==> config.mk <==
export PLATFORM = asap7
export DESIGN_NAME = windower_stream
export DESIGN_NICKNAME = d
export VERILOG_FILES = /design/src/rtl/windower_stream.sv
export SDC_FILE = /design/constraint.sdc
export NUM_CORES = 1
export LEC_CHECK = 0
export ABC_AREA = 1
export BUFFER_PORTS_ARGS = -buffer_cell BUFx2_ASAP7_75t_R
export CORE_MARGIN = 1
export CORE_UTILIZATION = 35
export CORNER = WC
export CTS_CLUSTER_SIZE = 14
export DETAILED_ROUTE_END_ITERATION = 16
export HOLD_SLACK_MARGIN = 15.0
export SLEW_MARGIN = 20
export SYNTH_ARGS = -nofsm -noshare
export SYNTH_HDL_FRONTEND = slang
export SYNTH_SLANG_ARGS = --single-unit
==> constraint.sdc <==
# times in ps, capacitances in fF
create_clock -name clk -period 1252 [get_ports clk]
set_input_delay 62.6 -clock clk [delete_from_list [all_inputs] [get_ports clk]]
set_output_delay 62.6 -clock clk [all_outputs]
set_load 5 [all_outputs]
==> src/rtl/windower_stream.sv <==
// rtl/windower_stream.sv - streaming 1-D sliding-window generator with stride, same/valid framing and frame flags
//
// Ports:
//   clk        rising-edge clock
//   rst_n      asynchronous active-low reset
//   in_vld     input sample valid
//   in_rdy     block can accept a sample (low in FLUSH/CLEAR, while a window is stalled, and in reset)
//   data_in    sample, NO_CH*DATA_W bits
//   out_vld    window valid
//   out_rdy    downstream accepts the window
//   data_out   WINDOW_SIZE taps, tap 0 is the newest sample
//   out_first  window is the first of its frame
//   out_last   window is the last of its frame
module windower_stream #(
   parameter int NO_CH       = 2,
   parameter int DATA_W      = 1,
   parameter int IMG_LEN     = 1024,
   parameter int WINDOW_SIZE = 3,
   parameter int STRIDE      = 1,
   parameter int PAD_EN      = 1
) (
   input  logic                    clk,
   input  logic                    rst_n,
   input  logic                    in_vld,
   output logic                    in_rdy,
   input  logic [NO_CH*DATA_W-1:0] data_in,
   output logic                    out_vld,
   input  logic                    out_rdy,
   output logic [NO_CH*DATA_W-1:0] data_out [WINDOW_SIZE-1:0],
   output logic                    out_first,
   output logic                    out_last
);

   localparam int SW    = NO_CH * DATA_W;
   localparam int PAD   = (PAD_EN != 0) ? (WINDOW_SIZE - 1) / 2 : 0;
   localparam int POS_W = $clog2(IMG_LEN + PAD + 1);
   localparam int PH_W  = (STRIDE > 1) ? $clog2(STRIDE) : 1;
   localparam int OC_W  = $clog2(IMG_LEN + 1);
   localparam int TOTAL = (PAD_EN != 0) ? (IMG_LEN - 1) / STRIDE + 1
                                        : (IMG_LEN - WINDOW_SIZE) / STRIDE + 1;

   typedef enum logic [1:0] {
      RUN   = 2'd0,
      FLUSH = 2'd1,
      CLEAR = 2'd2
   } state_t;

   state_t            state;
   state_t            state_nxt;
   logic [SW-1:0]     win [WINDOW_SIZE-1:0];
   logic [POS_W-1:0]  pos;     // shifts already performed in this frame
   logic [PH_W-1:0]   phase;
   logic [OC_W-1:0]   ocnt;
   logic              adv_ok;
   logic              shift;
   logic              clear_go;
   logic              elig;
   logic              emit;
   logic [SW-1:0]     shift_data;

   // A pending window blocks every shift, which keeps data_out stable under backpressure.
   assign adv_ok   = !out_vld || out_rdy;
   assign data_out = win;

   // State register
   always_ff @(posedge clk or negedge rst_n) begin
      if (!rst_n) begin
         state <= RUN;
      end else begin
         state <= state_nxt;
      end
   end

   // Next-state logic; pos holds the index of the shift happening this cycle
   always_comb begin
      state_nxt = state;
      case (state)
         RUN: begin
            if (shift && int'(pos) == IMG_LEN - 1) begin
               state_nxt = (PAD > 0) ? FLUSH : CLEAR;
            end
         end
         FLUSH: begin
            if (shift && int'(pos) == IMG_LEN + PAD - 1) begin
               state_nxt = CLEAR;
            end
         end
         CLEAR: begin
            if (adv_ok) begin
               state_nxt = RUN;
            end
         end
         default: state_nxt = RUN;
      endcase
   end

   // Output / control decode
   always_comb begin
      in_rdy     = 1'b0;
      shift      = 1'b0;
      clear_go   = 1'b0;
      shift_data = '0;
      case (state)
         RUN: begin
            in_rdy     = adv_ok && rst_n;
            shift      = in_vld && adv_ok && rst_n;
            shift_data = data_in;
         end
         FLUSH: begin
            shift = adv_ok;   // zero taps shifted in for the trailing padding
         end
         CLEAR: begin
            clear_go = adv_ok;
         end
         default: begin
            in_rdy = 1'b0;
         end
      endcase
   end

   // A shift is eligible once the window covers a legal output position.
   always_comb begin
      if (PAD_EN != 0) begin
         elig = int'(pos) >= PAD;
      end else begin
         elig = (int'(pos) >= WINDOW_SIZE - 1) && (int'(pos) <= IMG_LEN - 1);
      end
      // phase is zero at the first eligible shift because CLEAR/reset leave it there
      emit = shift && elig && (phase == '0);
   end

   // Datapath: window shift register, counters and output flags
   always_ff @(posedge clk or negedge rst_n) begin
      if (!rst_n) begin
         for (int k = 0; k < WINDOW_SIZE; k++) begin
            win[k] <= '0;
         end
         pos       <= '0;
         phase     <= '0;
         ocnt      <= '0;
         out_vld   <= 1'b0;
         out_first <= 1'b0;
         out_last  <= 1'b0;
      end else begin
         if (clear_go) begin
            // Wipe the window so nothing from this frame reaches the next one.
            for (int k = 0; k < WINDOW_SIZE; k++) begin
               win[k] <= '0;
            end
            pos   <= '0;
            phase <= '0;
            ocnt  <= '0;
         end else if (shift) begin
            win[0] <= shift_data;
            for (int k = 1; k < WINDOW_SIZE; k++) begin
               win[k] <= win[k-1];
            end
            pos <= pos + POS_W'(1);
            if (elig) begin
               phase <= (phase == PH_W'(STRIDE - 1)) ? '0 : phase + PH_W'(1);
            end
         end

         if (emit) begin
            out_vld   <= 1'b1;
            out_first <= (ocnt == '0);
            out_last  <= (ocnt == OC_W'(TOTAL - 1));
            ocnt      <= ocnt + OC_W'(1);
         end else if (out_rdy) begin
            out_vld   <= 1'b0;
            out_first <= 1'b0;
            out_last  <= 1'b0;
         end
      end
   end

endmodule

==> summary.md, run 1 <==
The run finished with clean final reports. Post-CTS timing repair inserted 0 buffers for setup. Once the clock tree was built, the resizer swapped 0 gates to a different size.

Clock-pin slew was measured on the worst setup and hold paths at 57 ps. The number of search-and-repair iterations in the first detailed-routing pass is 2. At the later pin of the worst-skew pair, clock insertion delay measures 80 ps.

At the pin with the least slew margin, the transition time is 229 ps. In the routed design, unresolved DRC markers number 0. Across the VDD grid, the largest voltage drop is 0.793 mV.

Design internal power: 0.0000688 W. Final-report hold violation count: 0. The clock network burns 14.3% of the power.

The logs give 242 µm for the M3 wire length and 256 for the number of nets in the finished design. The synthesized cell area was 29.2 µm²; the fill cell instance count of the final layout was 416. Wires add up to 482 µm.

The logs give 1,707 for the via count of the first global-routing pass and 38 for the number of unique standard cell types used by synthesis. For this run the aggregate overflow at the end of global routing stands at 0. Detailed placement ended at an HPWL of 354 µm. After floorplanning, the core was sized to cover 80.8 µm².

Total of warnings raised by yosys: 1. After detailed routing, the M4 layer carries 27 µm of wire. The aggregate negative setup slack was 0 ps. The combined global-route utilization of all metal layers came out at 5.06%. The run gives 32.7 µm² as the placed cell area. Compared with the post-synthesis result, the final layout area differs by 15.2%. The average instance in the mapped netlist occupies 0.144 µm².

Total routed wire length on the M2 layer: 199 µm. Summing all multi-input logic gate instances after layout gives 13.9 µm². Data on the critical path arrives at its endpoint at 574 ps.

The mean number of vias per cell was 5.81; the worst max-slew margin expressed relative to the limit was 28.4%. Max-cap violations in this run came to 0. The logs give 8.95 ps for the worst clock skew and 310 nW for the leakage power total.

Derived from the worst setup path, the maximum achievable clock frequency is 1920 MHz. For the number of CTS-inserted buffers, the log shows 5. TritonCTS built the clock tree. The count of nets left with antenna violations once routing finished came out at 0. The setup path with the least slack is of type reg -> reg. The top fanout value on the critical path was 13. The run gives 49.7% as the part of the total power dissipated in combinational logic.

For this run, asynchronously set or reset flops after synthesis account for 100%. For the hold buffer count at CTS, the log shows 0. Critical path data required time: 1304 ps.

With fillers left out, the area of the finished cells amounts to 33.6 µm². For the number of rows in the core area, the log shows 33. Final number of max-transition violations: 0. The routed layout has 1,841 vias.

Power spread over the standard cell area amounts to 3720 nW/µm². The number of sinks on the clock net came out at 33. The fraction of layout cells with a size suffix above 1 is 27.1%. The vertical die dimension was 11.1 µm.

The number of diodes added for antenna fixing is 0, and the count of boundary I/O pins is 16. In this run, flip-flops and latches consume 36.1% of the power. Net switching is 44.7% of the power. In this run the deepest clock path goes through 2 buffers.

The run gives 0.540 as the weighted congestion at the end of routability-driven global placement. Entering global routing, the biggest net connects 34 pins. Setup repair after global routing left no endpoint under its margin.

Count of final setup violators: 0. The type of element launching the critical path is a flop. After detailed routing, the average wire length per cell comes to 1.52 µm.

The final critical path takes up 41.7% of the cycle. Measured along the x axis, the die boundary spans 11.1 µm. After synthesis the netlist holds a flip-flop and latch count of 33.

In the final layout, flip-flops and latches occupy 12.5 µm². The tools report the gate count after technology mapping as 202. The root buffer cell chosen for the clock tree is BUFx2. The tools report the wire length of the first global-routing pass as 790 µm. Summing the sequential cell areas from Yosys gives 42.9% of the chip area.

In the synthesized netlist the dominant register cell turns out to be DFFASRHQNx1. Counting I/O delays and the setup requirement, the final critical path takes 522 ps. For the maximum level of the CTS H-tree, the log shows 2.

Port buffering added 15 buffers. Number of design-rule violations left by the first detailed-router iteration: 27. The initial standard-cell utilization of the core came out at 36.1%. The worst hold-check path type is in -> reg. Endpoint type of the worst setup path: a flop. In this run the power spent charging and discharging nets is 0.0000559 W. The die covers 124 µm².
[final timing paths]
path / startpoint / slack [ps] / endpoint / depth (start not counted)
worst min-delay path: out_rdy / 24 / out_vld$_DFFE_PN0P_ / 4
max in group asynchronous: rst_n / 1137 / ocnt[6]$_DFFE_PN0P_ / 2
worst min register to register: ocnt[1]$_DFFE_PN0P_ / 89 / ocnt[1]$_DFFE_PN0P_ / 1
min in group asynchronous: rst_n / 53 / data_out[0]$_DFFE_PN0P_ / 2
worst max register to register: state[1]$_DFFE_PN0P_ / 730 / pos[9]$_DFFE_PN0P_ / 7
worst max-delay path: state[1]$_DFFE_PN0P_ / 730 / pos[9]$_DFFE_PN0P_ / 7
[placed cells by master (no fill, tap or decap), drive strengths merged]
| cell | n |
|---|---|
| AOI211 | 2 |
| AND2 | 7 |
| NOR2 | 20 |
| OR4 | 1 |
| OR3 | 3 |
| AO32 | 2 |
| AND5 | 2 |
| BUF | 23 |
| OR2 | 1 |
| AO21 | 13 |
| AOI21 | 4 |
| NAND3 | 3 |
| OAI22 | 1 |
| OA21 | 4 |
| INV | 35 |
| NAND2 | 25 |
| XOR2 | 4 |
| OAI21 | 8 |
| AND4 | 3 |
| AO22 | 4 |
| AND3 | 15 |
| NOR3 | 5 |
| TIEHI | 33 |
| DFFASRHQN | 33 |
[worst max-delay path: stages (launching register included)]
cell         delay, ps
DFFASRHQNx1        133
INVx1               47
AND3x1             115
INVx8               46
NAND2x2             52
NAND2x2             33
OA21x2              46
NOR2x2              16
[power groups by stage]
stage / Sequential, W / Combinational [W] / Clock (W)
floorplan: 0.0000440 / 0.0000586 / 0
detailed placement: 0.0000459 / 0.0000622 / 0
global placement: 0.0000458 / 0.0000619 / 0
CTS: 0.0000452 / 0.0000624 / 0.0000181
finish: 0.0000451 / 0.0000621 / 0.0000179
global route: 0.0000459 / 0.0000655 / 0.0000190
[cell type report]
cell class / instances / area share, %
clock buffers: 7 / 2.30
well taps: 66 / 5.73
flip-flops and latches: 33 / 37.2
multi-input cells: 127 / 41.4
repair buffers: 16 / 3.47
inverters: 34 / 5.29
tie cells: 33 / 4.30
clock inverters: 1 / 0.260
[per-stage QoR]
step	hold slack, ps	utilization (%)	cells	total power (W)	setup slack [ps]
finish	23.8	41.6	317	0.000125	730
global route	18.7	41.6	317	0.000130	715
CTS	23.3	41.6	317	0.000126	736
detailed placement	91.7	40.5	309	0.000108	738
global placement	89.2	40.5	309	0.000108	750
floorplan	34.4	-	234	0.000103	838
[synthesized netlist by cell type (3+ instances only)]
library cell  number  share of area (%)
DFFASRHQNx1       33                 43
INVx1             26                3.9
NAND2x1           20                6.0
NOR2x1            18                5.4
AND3x1            13                3.9
AO21x1             9                2.7
OAI21x1            8                3.2
AND2x2             5                1.5
NAND2x2            5                2.5
AO21x2             4                1.4
AO22x2             4                2.0
AOI21x1            4                1.6
NOR3x1             4                2.2
OA21x2             4                1.4
XOR2x2             4                2.2
BUFx2              3               0.75
BUFx6f             3                1.5
INVx2              3               0.60
OR3x1              3               0.90
[state kept, by name (all words and copies together) (netlist names)]
signal     flops
ocnt          11
out_last       1
state          2
pos           11
out_vld        1
data_out       6
out_first      1
[routing by layer]
metal  vias up  part of all wire (%)  GRT usage [%]
M1         713                     -              -
M2        1049                    41           11.4
M3          61                    50           10.0
M4          18                   5.6           1.73
M5           0                   2.3           1.46
M6           0                     0              0
M7           -                     0              0
[cells by family after synthesis]
family                    count (synthesis)  share of synthesized area (%)
other                                     1                          0.150
AOI/OAI and AO/OA                        38                           14.8
xor gates and xnor gates                  4                           2.20
buffers and inverters                    41                           9.25
and+or+nand+nor                          85                           30.7
DFF                                      33                           42.9
(Power assumes the default switching activity.)
==> run 2, diff against run 1 <==
Settings changed: ABC_AREA 1 to 0.
Clock period 1252 ps to 520 ps, I/O delays scaled along.
==> run 2 against run 1 <==
Net effect: non-clock buffer count is 12 higher; final cell count rose by 1.3%; clock skew is 0.68 ps higher; worst hold slack worse by 3.7 ps; design area about the same; maximum frequency up 17%; via count up 15%; sequential power up 75%; flip-flop and latch count unchanged.
==> summary.md, run 2 <==
The clock input transition at the sequential cells of the worst setup and hold paths was 56 ps. After the flow finishes, the layout carries non-filler instances totaling 321. The final-report hold violation count came out at 0. The tools report the type of element launching the critical path as a flop. Fill cells in the final layout number 428. The number of instances in the placed design was 303; the wire length of the first global-routing pass was 890 µm.

In this run the tightest slew margin relative to its limit is 44.7%. The initial utilization of the core area, before any placement, comes to 35.7%. For the finished layout, the period the worst path requires is 447 ps. The run gives 33 as the number of sinks on the clock net. The logs give 16 for the count of boundary I/O pins and 501 ps for the data arrival at the endpoint of the critical path.

The detailed placement HPWL is 381 µm, and the number of rows in the core area is 33. Power spread over the standard cell area amounts to 5470 nW/µm². Clock skew on the completed layout was measured at 9.63 ps.

Synthesis produced a netlist whose cell count is 204. The register-to-register path setup slack is 73 ps, and the synthesized cell area is 28.7 µm². The clock tree synthesis step divided the H-tree into 2 levels. The number of gates resized after CTS was 0. Combined global-route utilization of all metal layers: 5.66%. The total of warnings raised by yosys was 1; the count of final setup violators was 0. The startpoint of the tightest hold check path was out_rdy.

The library cells used most frequently in the layout, excluding fill and tap cells, are 33 x DFFASRHQNx1, 33 x TIEHIx1, 30 x BUFx2, 28 x INVx1, 15 x NOR2x1. The final layout contains routed wiring with a total length of 550 µm. The root buffer selected by CTS is BUFx2. The run gives 80.4 µm² as the core region area.

TritonCTS built the clock tree. The first detailed-routing pass ran for 2 iterations. TritonCTS created 5 clock buffers. The dominant cell by count in the synthesized netlist was DFFASRHQNx1.

For this design the static power due to leakage is 305 nW. Power comes to 0.000184 W. Setup repair after global routing left no endpoint under its margin. The floorplan step set the die height to 11.1 µm. Using the TritonRoute via totals, the vias-per-cell ratio works out to 6.61. The first routing iteration left 71 violations.

In the synthesized netlist the async set-or-reset flop fraction comes to 100%. The fraction of synthesized cell area taken by the top area cell type works out to 43.6%. The critical path in this run is classified as reg -> reg. The worst flop-to-flop path endpoint is ocnt[7]$_DFFE_PN0P_.

After synthesis, the cell types taking the most area are DFFASRHQNx1 44%, NOR2x1 4.6%, AND4x1 4.3%. Aggregate negative setup slack: 0 ps. For the pin with the worst max-slew slack, the measured transition is 177 ps. The run gives 0.532 as the weighted congestion at the end of routability-driven global placement. The flow ran to the end, and the final reports show no timing, DRC or antenna violations. Entering global routing, the biggest net connects 35 pins. Dividing the synthesized area by the synthesized cell count gives 0.141 µm². Across the VDD grid, the largest voltage drop is 1.36 mV. The number of vias after detailed routing was 2,123; the horizontal extent of the die was 11.1 µm. The final layout contains 260 nets.

The top fanout value on the critical path was 15; the die area was 122 µm². The origin of the critical flop-to-flop path is state[0]$_DFFE_PN0P_. The number of diodes added for antenna fixing came out at 0.

The average wire per cell in the routed design is 1.71 µm, and the logic depth of the worst register-to-register path is 4. Counting distinct cell types in the post-synthesis netlist gives 33. The maximum operating frequency came out at 2230 MHz. In this run, synthesis produced a sequential element count of 33.

Fraction of layout cells with a size suffix above 1: 26.3%. For the worst-skew pair, the clock arrives at the later sink with an insertion delay of 80 ps. Max-cap violations in this run came to 0. The tools report the final number of max-transition violations as 0. The worst hold-check path type was in -> reg. The commonest cells after synthesis are 33 x DFFASRHQNx1, 28 x INVx1, 15 x NOR2x1. In the routed design, unresolved DRC markers number 0.

The total overflow left after global routing is 0. The biggest area contributor in the post-synthesis netlist is DFFASRHQNx1. Sequential cells were found to cover 43.6% of the synthesized design area. Once detail routing completed, the nets flagged for antenna violations numbered 0. The ratio of final minimum period to clock period is 86.1%, and the deepest clock path buffer count is 2. The flip-flop cell with the highest count after synthesis is DFFASRHQNx1.

STA classifies the critical path endpoint as a flop. Buffers placed on the I/O ports in this run total 15. The worst hold path cell count is 4. The worst hold path endpoint was out_first$_DFFE_PN0P_. The run gives 1,895 as the via count of the first global-routing pass. For the worst setup path, the data required time is 574 ps.

Relative to the synthesized area, the layout overhead comes to 17.0%.
-- run 2: where the power goes --
group	internal, W	switching, W	leakage (nW)
Sequential	0.0000632	0.0000158	71.7
Clock	0.0000211	0.0000218	14.6
Combinational	0.0000319	0.0000295	219
-- run 2: through the flow --
step | hold slack [ps] | util (%) | setup WS (ps) | area [µm²]
6_report | 20.0 | 41.8 | 72.5 | 33.6
5_1_grt | 16.2 | 41.8 | 53.8 | 33.6
4_1_cts | 18.2 | 41.2 | 73.8 | 33.1
3_5_place_dp | 82.7 | 39.6 | 81.1 | 31.8
3_3_place_gp | 81.4 | 39.6 | 86.3 | 31.8
2_1_floorplan | -2.25 | - | 135 | 30.1
-- run 2: cells by family (layout without fill, tap and decap cells) --
| kind of cell | Yosys count | count (layout) | synth area share, % |
|---|---|---|---|
| buf+inv | 45 | 64 | 9.71 |
| flops | 33 | 33 | 43.6 |
| compound gates | 50 | 50 | 21.1 |
| xor+xnor | 1 | 1 | 0.559 |
| simple gates | 74 | 74 | 24.8 |
| other cells | 1 | 33 | 0.152 |
-- run 2: worst max-delay path by stage --
stage                           endpoint  cells after the start                 start
floorplan            ocnt[3]$_DFFE_PN0P_                      5    pos[0]$_DFFE_PN0P_
global placement     ocnt[6]$_DFFE_PN0P_                      4  state[0]$_DFFE_PN0P_
detailed placement  ocnt[10]$_DFFE_PN0P_                      4  state[0]$_DFFE_PN0P_
CTS                  ocnt[7]$_DFFE_PN0P_                      4  state[0]$_DFFE_PN0P_
global route         ocnt[5]$_DFFE_PN0P_                      4  state[0]$_DFFE_PN0P_
finish               ocnt[7]$_DFFE_PN0P_                      4  state[0]$_DFFE_PN0P_
-- run 2: critical path: stages (launching register included) --
cell	delay, ps
DFFASRHQNx1	147
INVx1	53
OR3x1	94
OA21x2	76
AO221x1	49
-- run 2: area by class of cell --
type,instances,area (µm²),share of cell area (%)
clock buffers,7,0.773,2.30
multi-input cells,125,13.4,39.8
well taps,66,1.92,5.73
repair buffers,28,2.26,6.73
clock inverters,1,0.0875,0.261
inverters,28,1.22,3.65
tie cells,33,1.44,4.30
flip-flops and latches,33,12.5,37.3
-- run 2: per-layer routing --
metal / vias up / track usage, % / part of all wire (%) / wire length [µm]
M6: 0 / 0 / 0 / 0
M4: 16 / 1.58 / 6.2 / 34
M3: 101 / 11.4 / 49 / 272
M7: - / 0 / 0 / 0
M1: 788 / - / - / -
M2: 1218 / 12.9 / 41 / 228
M5: 0 / 1.64 / 2.5 / 14
-- run 2: timing repair --
item | 4_1_cts | 5_1_grt
hold endpoints to repair | 24 | 8
setup buffers | 0 | 0
hold buffers | 6 | 2
==> run 3, diff against run 2 <==
Settings changed: BUFFER_PORTS_ARGS -buffer_cell BUFx2_ASAP7_75t_R to not set, DONT_BUFFER_PORTS set to 1.
==> run 3 against run 2 <==
Net effect: sequential share of layout area rose by 1.8 points; design area is 4.6% lower; clock power down 19%; flip-flop and latch count did not move; core utilization is 1.9 points lower; via count decreased by 6.5%; wire length down 4.0%; maximum frequency shrank 1.1%; non-clock buffer count decreased by 16; critical endpoint is now ocnt[5]$_DFFE_PN0P_.
==> summary.md, run 3 (same netlist as run 2, synthesis figures left out) <==
The flow ran to the end, and the final reports show no timing, DRC or antenna violations. Aggregate negative setup slack: 0 ps. TritonCTS built the clock tree. Signal routing reaches up to M5. The detailed placement HPWL was 358 µm. On the critical path, the stage with the largest delay is an instance of DFFASRHQNx1.

The library cells used most frequently in the layout, excluding fill and tap cells, are 33 x DFFASRHQNx1, 33 x TIEHIx1, 28 x INVx1, 18 x BUFx2, 15 x NOR2x1. Using the TritonRoute via totals, the vias-per-cell ratio works out to 6.51. The share of total power dissipated in combinational logic is 33.6%.

The run gives 46.2% as the sequential power share. The detail route stage leaves a number of antenna-violating nets equal to 0. The combined buffer and inverter count along the critical path is 1, and the count of boundary I/O pins is 16. Across every metal layer, demand over resource in global routing totals 5.40%.

For the worst-skew pair, the clock arrives at the later sink with an insertion delay of 77 ps. In the routed design, unresolved DRC markers number 0. The worst-case IR drop observed on VDD is 1.42 mV. The switching part of the total is 37.6%, and the M4 routed wirelength is 33 µm. The sum of routed wire length over all layers was 528 µm; the data arrival at the endpoint of the critical path was 499 ps.

The tools report the number of CTS-inserted buffers as 5. The average wire per cell in the routed design came out at 1.73 µm. The tree is rooted in a BUFx2. The worst hold path belongs to the class in -> reg. The first global-routing pass estimated 860 µm of wire. The number of rows in the core area came out at 33. In this run the tightest slew margin relative to its limit is 30.7%. The tools report the net load switching power as 0.0000645 W.

The critical path is of the reg -> reg type. The number of design-rule violations left by the first detailed-router iteration is 84. Of the available clock period, the critical path in the final layout requires 87.0%.

Remaining global-route overflow: 0. The routed layout has 1,986 vias. The critical path goes through INVx1, OR3x1, OA21x2, AO221x1. On the final layout, the worst clock skew is 10.1 ps. The number of nets in the finished design came out at 244. The tools report the via count of the first global-routing pass as 1,788. After detailed routing, the wire length on M2 is 218 µm. Post-CTS timing repair inserted 0 buffers for setup. The run gives 0 as the final number of max-transition violations.

The number of buffers inserted by port buffering is 0, and the overall power is 0.000172 W. From synthesis to final layout, the design area changed by 11.6%. Maximum operating frequency: 2210 MHz.

The clock drives 33 sinks. The first TritonRoute pass finished after 4 iterations. The endpoint type of the worst setup path is a flop.

From bottom edge to top edge, the die measures 11.1 µm. The clock period minus final worst setup slack is 452 ps. The number of max-cap violations is 0, and the clock network fraction of total power is 20.2%. Clock input transition at the sequential cells of the worst setup and hold paths: 52 ps. The initial utilization of the core area, before any placement, comes to 35.7%. The number of diodes added for antenna fixing is 0. In the detailed route, the total length drawn on M3 is 265 µm. The worst setup path is launched from a flop. Setup repair after global routing left no endpoint under its margin. For the post-layout utilization of the core, the log shows 39.8%.

The run gives 80.4 µm² as the core region area. The pin count of the biggest net entering global routing was 34. At the end of routability-driven placement, the weighted congestion stood at 0.532.

Setup violations remaining at the end of the flow were counted as 0. From left edge to right edge, the die measures 11.1 µm. The maximum level of the CTS H-tree was 2. The final-report hold violation count is 0, and the critical path data required time is 566 ps. In this run the static leakage power is 278 nW. Along the worst path, the maximum fanout reaches 15. The design internal power was 0.000107 W.

The die covers 122 µm². The run gives 2 as the deepest clock path buffer count. The delay contributed by the slowest stage of the critical path came out at 147 ps. The fraction of layout cells with a size suffix above 1 was 21.3%.

Dividing total power by cell area gives a power density of 5360 nW/µm². The cell family with the largest share of critical-path delay was flip-flops. The slew at the pin closest to its max-slew limit is 222 ps.
## run 3: path summary, 6_finish.rpt
| check | startpoint | end | slack [ps] | depth (start not counted) |
|---|---|---|---|---|
| setup / recovery | state[0]$_DFFE_PN0P_ | ocnt[5]$_DFFE_PN0P_ | 68 | 4 |
| hold / removal | data_in[0] | data_out[0]$_DFFE_PN0P_ | 18 | 4 |
| setup reg to reg | state[0]$_DFFE_PN0P_ | ocnt[5]$_DFFE_PN0P_ | 68 | 4 |
| hold reg to reg | pos[8]$_DFFE_PN0P_ | pos[8]$_DFFE_PN0P_ | 91 | 1 |
| max in group asynchronous | rst_n | pos[2]$_DFFE_PN0P_ | 434 | 3 |
| min in group asynchronous | rst_n | ocnt[7]$_DFFE_PN0P_ | 31 | 3 |
## run 3: power groups by stage
stage / sequential [W] / clock [W] / combinational, W
after global routing: 0.0000805 / 0.0000374 / 0.0000605
final: 0.0000793 / 0.0000347 / 0.0000577
after global placement: 0.0000803 / 0 / 0.0000551
after floorplan: 0.0000781 / 0 / 0.0000574
after detailed placement: 0.0000804 / 0 / 0.0000552
after CTS: 0.0000790 / 0.0000355 / 0.0000578
## run 3: metrics by stage
stage	setup slack [ps]	cell area [µm²]	hold WS, ps	cells
floorplan	135	30.1	-2.25	236
global placement	85.1	30.5	-1.44	286
detailed placement	80.9	30.5	-1.32	286
CTS	71.6	31.9	15.6	304
global route	49.0	32.0	15.1	305
finish	67.6	32.0	17.6	305
## run 3: repair_timing
| item | CTS | global route |
|---|---|---|
| gates resized for setup | 0 | 0 |
| endpoints found under the setup margin | 0 | 0 |
| hold buffers | 10 | 1 |
| endpoints found under the hold margin | 42 | 1 |
## run 3: routing by layer
metal / global-route usage [%] / vias up
M1: - / 756
M5: 1.02 / 0
M4: 1.64 / 16
M6: 0 / 0
M3: 10.7 / 75
M2: 12.9 / 1139
M7: 0 / -
## run 3: area by class of cell
cell class              instances  area, µm²
clock buffers                   7      0.612
clock inverters                 1     0.0729
fillers                       403       48.3
inverters                      28       1.22
multi-input cells             125       13.4
flip-flops and latches         33       12.5
well taps                      66       1.92
tie cells                      33       1.44
repair buffers                 12      0.875
## run 3: worst register-to-register path: stages (launching register included)
cell	delay, ps
DFFASRHQNx1	147
INVx1	57
OR3x1	93
OA21x2	75
AO221x1	50
